**src/rtl/rll_key_loader.sv**
```systemverilog
// Serial key loader: shifts a parity-protected key in LSB first, verifies
// it, and commits it atomically to the register driving the locked core.
module rll_key_loader #(
  parameter int KEY_W        = 16,
  parameter bit ALLOW_RELOAD = 1'b0
) (
  input  logic             clk,
  input  logic             rst_n,
  input  logic             load_start,
  input  logic             sdata,
  input  logic             svalid,
  output logic             sready,
  output logic [KEY_W-1:0] key_o,
  output logic             key_valid,
  output logic             load_err,
  output logic             busy
);

  localparam int CW = $clog2(KEY_W + 1);
  localparam int IW = (KEY_W > 1) ? $clog2(KEY_W) : 1;
  localparam logic [CW-1:0] LAST = CW'(KEY_W);

  typedef enum logic [2:0] {
    S_IDLE,
    S_SHIFT,
    S_CHECK,
    S_LOCKED,
    S_ERR
  } state_e;

  state_e           state_q;
  logic [KEY_W-1:0] shadow_q;
  logic [KEY_W-1:0] key_q;
  logic [CW-1:0]    cnt_q;
  logic             par_q;
  logic             sready_q;
  logic             busy_q;
  logic             kv_q;
  logic             err_q;

  logic beat;
  logic ok;
  logic go;

  assign beat = svalid & sready_q;
  assign ok   = ~(^shadow_q ^ par_q);
  assign go   = load_start & ((state_q == S_IDLE) |
                              (state_q == S_ERR) |
                              ((state_q == S_LOCKED) & ALLOW_RELOAD));

  always_ff @(posedge clk or negedge rst_n) begin
    if (!rst_n) begin
      state_q  <= S_IDLE;
      shadow_q <= '0;
      key_q    <= '0;
      cnt_q    <= '0;
      par_q    <= 1'b0;
      sready_q <= 1'b0;
      busy_q   <= 1'b0;
      kv_q     <= 1'b0;
      err_q    <= 1'b0;
    end else if (go) begin
      state_q  <= S_SHIFT;
      shadow_q <= '0;
      cnt_q    <= '0;
      err_q    <= 1'b0;
      sready_q <= 1'b1;
      busy_q   <= 1'b1;
    end else begin
      unique case (state_q)
        S_SHIFT: begin
          // Restart wins over a beat arriving in the same cycle
          if (load_start) begin
            shadow_q <= '0;
            cnt_q    <= '0;
          end else if (beat) begin
            if (cnt_q == LAST) begin
              par_q    <= sdata;
              sready_q <= 1'b0;
              state_q  <= S_CHECK;
            end else begin
              shadow_q[cnt_q[IW-1:0]] <= sdata;
              cnt_q <= cnt_q + 1'b1;
            end
          end
        end
        S_CHECK: begin
          busy_q <= 1'b0;
          if (ok) begin
            key_q   <= shadow_q;
            kv_q    <= 1'b1;
            state_q <= S_LOCKED;
          end else begin
            err_q   <= 1'b1;
            state_q <= S_ERR;
          end
        end
        S_IDLE, S_LOCKED, S_ERR: begin
        end
        default: state_q <= S_IDLE;
      endcase
    end
  end

  assign sready    = sready_q;
  assign busy      = busy_q;
  assign key_o     = key_q;
  assign key_valid = kv_q;
  assign load_err  = err_q;

endmodule

```
**config.mk**
```make
export PLATFORM = ihp-sg13g2
export DESIGN_NAME = rll_key_loader
export DESIGN_NICKNAME = d
export VERILOG_FILES = /design/src/rtl/rll_key_loader.sv
export SDC_FILE = /design/constraint.sdc
export NUM_CORES = 1
export LEC_CHECK = 0
export BUFFER_PORTS_ARGS = -buffer_cell sg13g2_buf_2
export CAP_MARGIN = 0
export CORE_UTILIZATION = 30
export CTS_CLUSTER_SIZE = 5
export DETAILED_ROUTE_END_ITERATION = 12
export SYNTH_ARGS = -nofsm -noshare
export SYNTH_HDL_FRONTEND = slang
export SYNTH_SLANG_ARGS = --single-unit
```
**constraint.sdc**
```tcl
create_clock -name clk -period 1.8 [get_ports clk]
set_input_delay 0.36 -clock clk [delete_from_list [all_inputs] [get_ports clk]]
set_output_delay 0.36 -clock clk [all_outputs]
set_load 0.02 [all_outputs]
```
* Word-level counts from Yosys, hierarchy flattened *
Cells that the tools add are included.

operators by class
  $add $sub $neg = 1
  $lt $le $gt $ge = 2
  equal/unequal tests = 11
  multiplexer cells = 29
  bitwise logic cells = 7
  reduce and logical (&&, ||, !) cells = 16

operators with widths
  kind                   count
  $mux W16               5
  $mux W5                5
  $bwmux W16             1
  $reduce_xor A16 Y1     1
  $mux W3                5
  $ne A3 B3 Y1 const B   4
  $mux W1                11
  $reduce_bool A2 Y1     5
  $pmux W3 S3            1
  $reduce_and A4 Y1      2
  $eq A3 B2 Y1 const B   2
  $reduce_and A3 Y1      2
  $add A5 B1 Y5 const B  1
  $eq A5 B5 Y1 const B   1
  $lt A4 B5 Y1 const B   1
  $reduce_and A5 Y1      1
  $demux W1 S4           1
  $ge A4 B1 Y1 const B   1
  $eq A3 B1 Y1 const B   1
  $eq A3 B3 Y1 const B   1
  $logic_not A3 Y1       1
  $not A1 Y1             3
  $reduce_bool A3 Y1     1
  $reduce_or A3 Y1       1
  7 further kinds        8

storage, ports and cells
  register bits after elaboration = 45
  bits of input ports = 5
  output and inout bits = 20
  logic and storage cells = 75

* Logic depth before layout (Yosys ltp) *
Gate-level depths: netlist of run 1.

  depth after elaboration = 10
  gate-level depth with buffers = 8

* Least setup slack after synthesis of run 1 *
No wires, ideal clock.

  path type = register to register
  start = register shadow_q[4]
  end = register key_q[10], in the netlist key_o[10]
  setup time = 0.119 ns
  arrival time = 1.153 ns
  slack = 0.529 ns
  cell stages (with the launch flop) = 9
  buffers on the path = 2
  clock period less this slack = 1.271 ns
  cell sequence = dfrbpq_1 -> xor2_1 -> xnor2_1 -> xnor2_1 -> xnor2_1 -> mux2_2 -> buf_8 -> buf_16 -> mux2_1

between the ends
  word-level cells in the longest chain between the ends = 4

RTL lines
  element                           line  text
  start: declaration                32    logic [KEY_W-1:0] shadow_q;
  start signal: indexed assignment  82    shadow_q[cnt_q[IW-1:0]] <= sdata;
  $reduce_xor A16 Y1                46    assign ok = ~(^shadow_q ^ par_q);
  $xor A1 B1 Y1                     46
  $not A1 Y1 (no line)              n/a
  $reduce_and A3 Y1 (no line)       n/a
  end signal: assignment            90    key_q <= shadow_q;
  end: declaration                  33    logic [KEY_W-1:0] key_q;

No other way between the ends.
A chain may end at the register's enable or synchronous reset.

* Worst setup path in the final report of run 1 *
  start = register shadow_q[8]
  end = register key_q[10], in the netlist key_o[10]

The elaborated chain is that of the path after synthesis.

==> impl_metrics.yaml, run 1 <==
layout:
  antenna_cells: 0
  multi_input_area_um2: 1662
  regArea_um2: 2205
  finalInstanceArea_um2: 4420
  fin_util_pct: 33.83
  n_fill_cell: 855
  nNetsFinal: 264
  drive_gt1_share_pct: 17.31
  area.growth.synth_to_final_pct: 9.631
power:
  vdd_drop_max_mv: 8.876
  pwr-share-clk_pct: 19.0
  p_int_mw: 1.692
  swShare_pct: 19.32
  switching_power_mw: 0.4053
  p_comb_share_pct: 12.4
  power.density_nw_per_um2: 474.6
  cellLeakagePower_nw: 560.1
  power_frac_seq_pct: 68.6
worst_setup_path:
  r2r_setup_slack_ns: 0.34
  cp-end-kind: "register"
  r2r_cells: 7
  critPathKind: "reg2reg"
  worstPathArrival_ns: 1.57
  path_max_fanout: 8
  cp.required_ns: 1.91
  start_kind: "register"
timing:
  period_needed_ns: 1.461
  finalClockSkew_ns: 0.007941
  fin_crit_sh_pct: 81.14
  slew_headroom_pct: 88.07
  finalMaxSlewViolations: 0
  setup_slack_ns: 0.3394
  whs_ns: 0.2909
  fmax_ghz: 0.6847
  grt_setup_unrepaired: "false"
  drv_fanout: 0
  finalSetupViolCount: 0
  tightest_slew_ns: 0.2991
  final.setup.tns_ns: 0
  hold_viol: 0
clock_tree:
  cts_made_buffers: 9
  cts_num_sinks: 45
  cts-root-buf: "buf_4"
  htreeDepth: 3
  cts_tree: "built"
  postCtsSetupRepairBufs: 0
  cts_max_path_buffers: 2
  worstSkewPairLatency_ns: 0.23
  ctsHoldBuffers: 0
  cts_resized: 0
  clk_pin_slew_worst_paths_ns: 0.05
synthesis:
  synth_top_cell_by_area: "dfrbpq_1"
  postSynthCellCount: 215
  syn_avg_cell_area_um2: 18.75
  synth-warning-count: 1
  yosysSeqAreaShare_pct: 54.68
  syn_area_um2: 4032
  mappedNetlistNets: 220
  synth_top_area_share_pct: 54.68
  ys_seq_elements: 45
  synth_cell_type_count: 24
  synthTopCellsByArea: "dfrbpq_1, o21ai_1, xnor2_1"
floorplanning:
  taps: 0
  initial_utilization_pct: 30.86
  die_h_um: 150.9
  pin_count: 25
  core_um2: 13060
  rows: 30
  die-area_um2: 22780
  die_x_um: 150.9
routing:
  dr.pass1.iters: 4
  remaining_drc_errors: 0
  drt-total-wl_mm: 6.364
  wire_per_inst_um: 24.48
  drt_iter0_markers: 102
  ant_nets: 0
  viasPerCell: 6.427
  via_count: 1671
placed_design:
  placed_area_um2: 4273
  hpwl_mm: 4.974
  pre_cts_slack_ns: 0.1537
  gp_congestion: 0.4355
  portBuffers: 24
min_path:
  min_path_cells: 2
  hp-class: "reg2reg"
outcome:
  status: "completed"
global_routing:
  grt_overflow: 0
  grt_pass1_vias: 1611
  antenna_found_initial: 0
  grt_max_degree: 9
  grt_pass1_wl_mm: 10.15
  grt_usage_pct: 4.052
job:
  drv_cap: 0
==> synthesized netlist by cell type <==
cell type and count:
dfrbpq_1 45, o21ai_1 43, a21oi_1 19, xnor2_1 15, mux2_1 10, nand2_1 10
nor2_1 10, mux2_2 8, inv_1 7, nand2b_1 7, nor2b_1 7, or2_1 5
a21o_1 4, buf_2 4, nand3_1 4, buf_1 3, nand4_1 3, nor3_1 3
and2_1 2, nor4_1 2, buf_16 1, buf_8 1, nor4_2 1, xor2_1 1
==> path summary, 6_finish.rpt <==
check,end,from
setup / recovery,key_o[10],shadow_q[8]
hold / removal,load_err,load_err
setup reg to reg,key_o[10],shadow_q[8]
hold reg to reg,load_err,load_err
max in group asynchronous,state_q[1],rst_n
min in group asynchronous,key_o[5],rst_n
==> kinds of logic (layout without fill, tap and decap cells) <==
logic type                Yosys count  in the layout  synth area share (%)
buffers and inverters              16             61                 4.095
muxes                              18             18                 8.461
xor gates and xnor gates           16             16                 5.761
DFF                                45             45                 54.68
and+or+nand+nor                    54             54                 11.79
AOI/OAI and AO/OA                  66             66                 15.21
==> layout by cell type, fill, tap and decap left out <==
cell type	synthesis	routed
mux2_2	8	8
o21ai_1	43	43
dfrbpq_1	45	45
nor4_1	2	2
buf_8	1	1
xor2_1	1	1
nand4_1	3	3
nand2b_1	7	7
nor2b_1	7	7
nor3_1	3	3
buf_2	4	26
a21oi_1	19	19
mux2_1	10	10
nand2_1	10	10
buf_4	0	9
nand3_1	4	4
nor4_2	1	1
xnor2_1	15	15
nor2_1	10	10
and2_1	2	2
or2_1	5	5
buf_1	3	15
a21o_1	4	4
inv_1	7	10
==> metal layers <==
metal | global-route usage (%) | wire [um] | vias up
Metal4 | 0 | 235 | 0
Metal1 | - | - | 876
Metal5 | 0 | 0 | -
Metal2 | 10.64 | 3361 | 754
Metal3 | 6.084 | 2767 | 41
==> area by class of cell <==
cell class / instances / share of cell area (%)
clock inverters: 3 / 0.3695
repair buffers: 42 / 8.333
multi-input cells: 154 / 37.60
inverters: 7 / 0.8621
flip-flops and latches: 45 / 49.88
clock buffers: 9 / 2.956
==> flip-flops by register name (all words and copies together), names as in the netlist <==
register	flops
cnt_q	5
load_err	1
key_o	16
state_q	3
key_valid	1
shadow_q	16
busy	1
sready	1
par_q	1
==> per-stage QoR <==
step | total power [mW] | std cells
2_1_floorplan | 1.630 | 215
3_3_place_gp | 1.717 | 248
3_5_place_dp | 1.715 | 248
4_1_cts | 2.113 | 260
5_1_grt | 2.190 | 260
6_report | 2.098 | 260
==> worst max-delay path, stage by stage, from the launching register on <==
cell and delay (ns):
dfrbpq_1 0.23, xnor2_1 0.12, xnor2_1 0.13, xnor2_1 0.12, xnor2_1 0.15, mux2_2 0.27
buf_2 0.16, mux2_1 0.15
==> power by group through the flow <==
stage          Combinational (mW)  Sequential [mW]  Clock (mW)
2_1_floorplan               0.171             1.46           0
3_3_place_gp                0.262             1.46           0
3_5_place_dp                0.258             1.46           0
4_1_cts                     0.262             1.44       0.413
5_1_grt                     0.287             1.44       0.461
6_report                    0.260             1.44       0.399
No activity file was read; power rests on OpenSTA's default activity.
==> inputs of run 2 (changes only) <==
==> constraint.sdc (replaced) <==
create_clock -name clk -period 1.3 [get_ports clk]
set_input_delay 0.26 -clock clk [delete_from_list [all_inputs] [get_ports clk]]
set_output_delay 0.26 -clock clk [all_outputs]
set_load 0.02 [all_outputs]
==> impl_metrics.yaml, run 2 (synthesis results as in run 1) <==
layout:
  multi_input_area_um2: 1673
  antenna_cells: 0
  drive_gt1_share_pct: 19.80
  regArea_um2: 2206
  n_fill_cell: 843
  final_common_cell: "dfrbpq_1"
  nNetsFinal: 297
  final_cells: 293
  mostFrequentLayoutCells: "dfrbpq_1, o21ai_1, buf_1, buf_2, a21oi_1"
  area.growth.synth_to_final_pct: 16.88
global_routing:
  grt_pass1_vias: 1712
  grt_max_degree: 9
  grt_overflow: 0
  grt_usage_pct: 4.257
  antenna_found_initial: 0
  grt_pass1_wl_mm: 10.68
power:
  power_mw: 2.947
  power.density_nw_per_um2: 625.4
  switching_power_mw: 0.5797
  pwr-share-clk_pct: 18.9
  power_frac_seq_pct: 67.4
  cellLeakagePower_nw: 543.0
  vdd_drop_max_mv: 6.710
  p_int_mw: 2.367
  swShare_pct: 19.67
  p_comb_share_pct: 13.7
routing:
  ant_nets: 0
  drt_iter0_markers: 90
  viasPerCell: 5.863
  dr.pass1.iters: 4
  remaining_drc_errors: 0
  wire_per_inst_um: 22.90
  via_count: 1718
  drt-total-wl_mm: 6.709
timing:
  hold_viol: 0
  whs_ns: 0.2350
  fmax_ghz: 0.7727
  finalMaxSlewViolations: 0
  final.setup.tns_ns: 0
  finalClockSkew_ns: 0.008292
  tightest_slew_ns: 0.2270
  drv_fanout: 0
  finalSetupViolCount: 0
  period_needed_ns: 1.294
  grt_setup_unrepaired: "true"
  fin_crit_sh_pct: 99.56
  slew_headroom_pct: 90.95
worst_setup_path:
  cp-end-kind: "register"
  r2r_cells: 7
  critPathKind: "reg2reg"
  cp.required_ns: 1.42
  start_kind: "register"
  path_max_fanout: 5
  r2r_end: "key_o[4]"
  r2r_setup_slack_ns: 0.006
  worstPathArrival_ns: 1.41
  reg2reg_from: "par_q"
min_path:
  hp-class: "in2reg"
  min_path_cells: 2
  hold_end: "par_q"
  hold_start: "sdata"
clock_tree:
  cts-root-buf: "buf_4"
  clk_pin_slew_worst_paths_ns: 0.05
  cts_made_buffers: 9
  htreeDepth: 3
  cts_tree: "built"
  worstSkewPairLatency_ns: 0.24
  cts_num_sinks: 45
  cts_max_path_buffers: 2
  ctsHoldBuffers: 0
floorplanning:
  initial_utilization_pct: 30.86
  pin_count: 25
  rows: 30
  taps: 0
  core_um2: 13060
  die_x_um: 150.9
  die-area_um2: 22780
  die_h_um: 150.9
job:
  drv_cap: 0
placed_design:
  dp_cells: 275
  gp_congestion: 0.4355
  portBuffers: 24
  hpwl_mm: 5.353
outcome:
  status: "completed"
## run 2: changes by cell type in the layout (fill, tap and decap cells not counted)
cell | previous run | this run
buf_2 | 26 | 35
nor4_2 | 1 | 2
dfrbpq_2 | 0 | 1
buf_8 | 1 | 2
buf_1 | 15 | 37
buf_4 | 9 | 10
nor4_1 | 2 | 1
dfrbpq_1 | 45 | 44
## run 2: repair_timing
action	4_1_cts	5_1_grt
resized for setup	4	4
setup endpoints to repair	16	33
pin swaps	3	2
setup buffers	2	4
## run 2: how the worst max path moves through the flow
stage	end	slack (ns)	from	depth (start not counted)
after floorplan	key_o[10]	0.03	shadow_q[4]	8
after global placement	key_o[13]	-0.01	par_q	7
after detailed placement	key_o[8]	-0.02	par_q	7
after CTS	key_o[5]	-0.01	par_q	7
after global routing	key_o[12]	-0.08	par_q	7
final	key_o[4]	0.006	par_q	7
## run 2: area by class of cell
| cell class | instances | area share, % |
|---|---|---|
| repair buffers | 75 | 13.75 |
| flip-flops and latches | 45 | 46.82 |
| clock inverters | 3 | 0.3466 |
| multi-input cells | 154 | 35.50 |
| inverters | 7 | 0.8086 |
| clock buffers | 9 | 2.772 |
## run 2: through the flow
step,area (um^2),setup slack (ns),util [%]
after detailed placement,4482,-0.02483,34.31
after floorplan,4032,0.02858,-
after global placement,4482,-0.01084,34.31
after CTS,4665,-0.01430,35.71
after global routing,4712,-0.07912,36.07
final,4712,0.005762,36.07
## run 2: power by group through the flow
| stage | logic (mW) | clock network [mW] | registers (mW) |
|---|---|---|---|
| after global placement | 0.391 | 0 | 2.01 |
| final | 0.405 | 0.556 | 1.99 |
| after detailed placement | 0.393 | 0 | 2.01 |
| after floorplan | 0.236 | 0 | 2.02 |
| after global routing | 0.454 | 0.629 | 1.99 |
| after CTS | 0.394 | 0.573 | 1.99 |
## run 2: critical path, cell delays in order, from the launching register on
cell and delay [ns]:
dfrbpq_2 0.19, xor2_1 0.11, xnor2_1 0.13, xnor2_1 0.12
xnor2_1 0.12, mux2_2 0.25, buf_2 0.11, mux2_2 0.14
## run 2: metal layers
metal | GRT usage [%] | wire length (um) | up-vias | part of all wire (%)
Metal4 | 0.02030 | 139 | 0 | 2.1
Metal2 | 11.41 | 3813 | 749 | 57
Metal1 | - | - | 944 | -
Metal5 | 0 | 0 | - | 0
Metal3 | 6.195 | 2757 | 25 | 41
==> inputs of run 3 (changes only) <==
--- a/config.mk
+++ b/config.mk
@@ -6,10 +6,11 @@
 export NUM_CORES = 1
 export LEC_CHECK = 0
 export BUFFER_PORTS_ARGS = -buffer_cell sg13g2_buf_2
-export CAP_MARGIN = 0
+export CAP_MARGIN = 20
 export CORE_UTILIZATION = 30
 export CTS_CLUSTER_SIZE = 5
 export DETAILED_ROUTE_END_ITERATION = 12
+export GPL_TIMING_DRIVEN = 0
 export SYNTH_ARGS = -nofsm -noshare
 export SYNTH_HDL_FRONTEND = slang
 export SYNTH_SLANG_ARGS = --single-unit
==> impl_metrics.yaml, run 3 (synthesis results as in run 1) <==
outcome:
  status: "finished, violations left"
  violations: "negative setup slack"
routing:
  drt_iter0_markers: 100
  ant_nets: 0
  viasPerCell: 6.398
  dr.pass1.iters: 4
  drt-total-wl_mm: 7.672
  remaining_drc_errors: 0
  wire_per_inst_um: 26.55
  via_count: 1849
layout:
  multi_input_area_um2: 1702
  fin_util_pct: 37.67
  final_common_cell: "o21ai_1"
  n_fill_cell: 801
  mostFrequentLayoutCells: "o21ai_1, dfrbpq_1, buf_1, buf_2, a21oi_1"
  antenna_cells: 0
  drive_gt1_share_pct: 25.26
  finalInstanceArea_um2: 4921
  area.growth.synth_to_final_pct: 22.05
  regArea_um2: 2221
  nNetsFinal: 293
timing:
  fin_crit_sh_pct: 103.9
  drv_fanout: 0
  final.setup.tns_ns: -0.5313
  fmax_ghz: 0.7402
  grt_setup_unrepaired: "true"
  finalMaxSlewViolations: 0
  whs_ns: 0.2389
  tightest_slew_ns: 0.2838
  finalSetupViolCount: 18
  setup_slack_ns: -0.05097
  finalClockSkew_ns: 0.002202
  period_needed_ns: 1.351
  slew_headroom_pct: 88.68
  hold_viol: 0
job:
  drv_cap: 0
global_routing:
  antenna_found_initial: 0
  grt_overflow: 0
  grt_max_degree: 9
  grt_usage_pct: 4.560
  grt_pass1_vias: 1793
  grt_pass1_wl_mm: 11.37
floorplanning:
  core_um2: 13060
  taps: 0
  rows: 30
  initial_utilization_pct: 30.86
  pin_count: 25
  die-area_um2: 22780
  die_x_um: 150.9
  die_h_um: 150.9
clock_tree:
  cts_num_sinks: 45
  htreeDepth: 3
  cts_made_buffers: 9
  cts-root-buf: "buf_4"
  clk_pin_slew_worst_paths_ns: 0.05
  cts_tree: "built"
  ctsHoldBuffers: 0
  cts_max_path_buffers: 2
  worstSkewPairLatency_ns: 0.23
placed_design:
  gp_congestion: 0.4355
  portBuffers: 24
  hpwl_mm: 5.322
  placed_area_um2: 4373
power:
  cellLeakagePower_nw: 540.1
  power_mw: 3.000
  vdd_drop_max_mv: 5.618
  power.density_nw_per_um2: 609.7
min_path:
  hp-class: "in2reg"
worst_setup_path:
  path_max_fanout: 8
  start_kind: "register"
  cp-end-kind: "register"
  critPathKind: "reg2reg"
  worstPathArrival_ns: 1.47
  cp.required_ns: 1.42
==> run 3: changes by cell type in the layout (fill, tap and decap cells not counted), moves of 3 or more <==
cell | before | now
buf_1 | 37 | 32
buf_16 | 0 | 4
buf_2 | 35 | 27
buf_4 | 10 | 13
dfrbpq_1 | 44 | 36
dfrbpq_2 | 1 | 9
==> run 3: final cells by class <==
| cell class | instances | area share, % |
|---|---|---|
| clock inverter | 3 | 0.3319 |
| buffer | 6 | 2.323 |
| timing repair buffer | 65 | 14.16 |
| inverter | 7 | 0.8112 |
| multi-input combinational | 154 | 34.59 |
| clock buffer | 9 | 2.655 |
| sequential | 45 | 45.13 |
==> run 3: worst max-delay path: stages, from the launching register on <==
cell	delay [ns]
dfrbpq_2	0.19
xnor2_1	0.10
xnor2_1	0.15
xnor2_1	0.13
xnor2_1	0.12
mux2_2	0.24
buf_16	0.09
buf_16	0.07
mux2_1	0.13
==> run 3: final timing paths <==
kind                             start            to  slack (ns)  cells after the start
setup / recovery           shadow_q[8]     key_o[12]       -0.05                      8
hold / removal                   sdata         par_q        0.24                      2
setup reg to reg           shadow_q[8]     key_o[12]       -0.05                      8
hold reg to reg               load_err      load_err        0.29                      2
max in group asynchronous        rst_n      key_o[2]        0.48                      4
min in group asynchronous        rst_n  shadow_q[15]        0.34                      2
==> run 3: repair_timing <==
| item | CTS | global route |
|---|---|---|
| setup buffers | 18 | 11 |
| endpoints found under the setup margin | 40 | 41 |
| pin swaps | 10 | 20 |
| resized for setup | 28 | 13 |
==> run 3: stage by stage <==
step / cells / setup slack (ns)
3_3_place_gp: 239 / -0.1664
4_1_cts: 283 / -0.1030
3_5_place_dp: 256 / -0.2974
6_report: 289 / -0.05097
2_1_floorplan: 215 / 0.02858
5_1_grt: 289 / -0.1408
==> run 3: metal layers <==
layer / part of all wire [%] / up-vias / routed length, um / global-route usage, %
Metal5: 0 / - / 0 / 0
Metal4: 7.3 / 0 / 558 / 0.2640
Metal3: 38 / 67 / 2942 / 6.179
Metal2: 54 / 846 / 4171 / 12.57
Metal1: - / 936 / - / -
==> run 3: power by group <==
part	internal, mW	switching (mW)	total (mW)
Sequential	1.96	0.0386	2.00
Combinational	0.162	0.266	0.428
Clock	0.261	0.310	0.572
Total	2.38	0.615	3.00
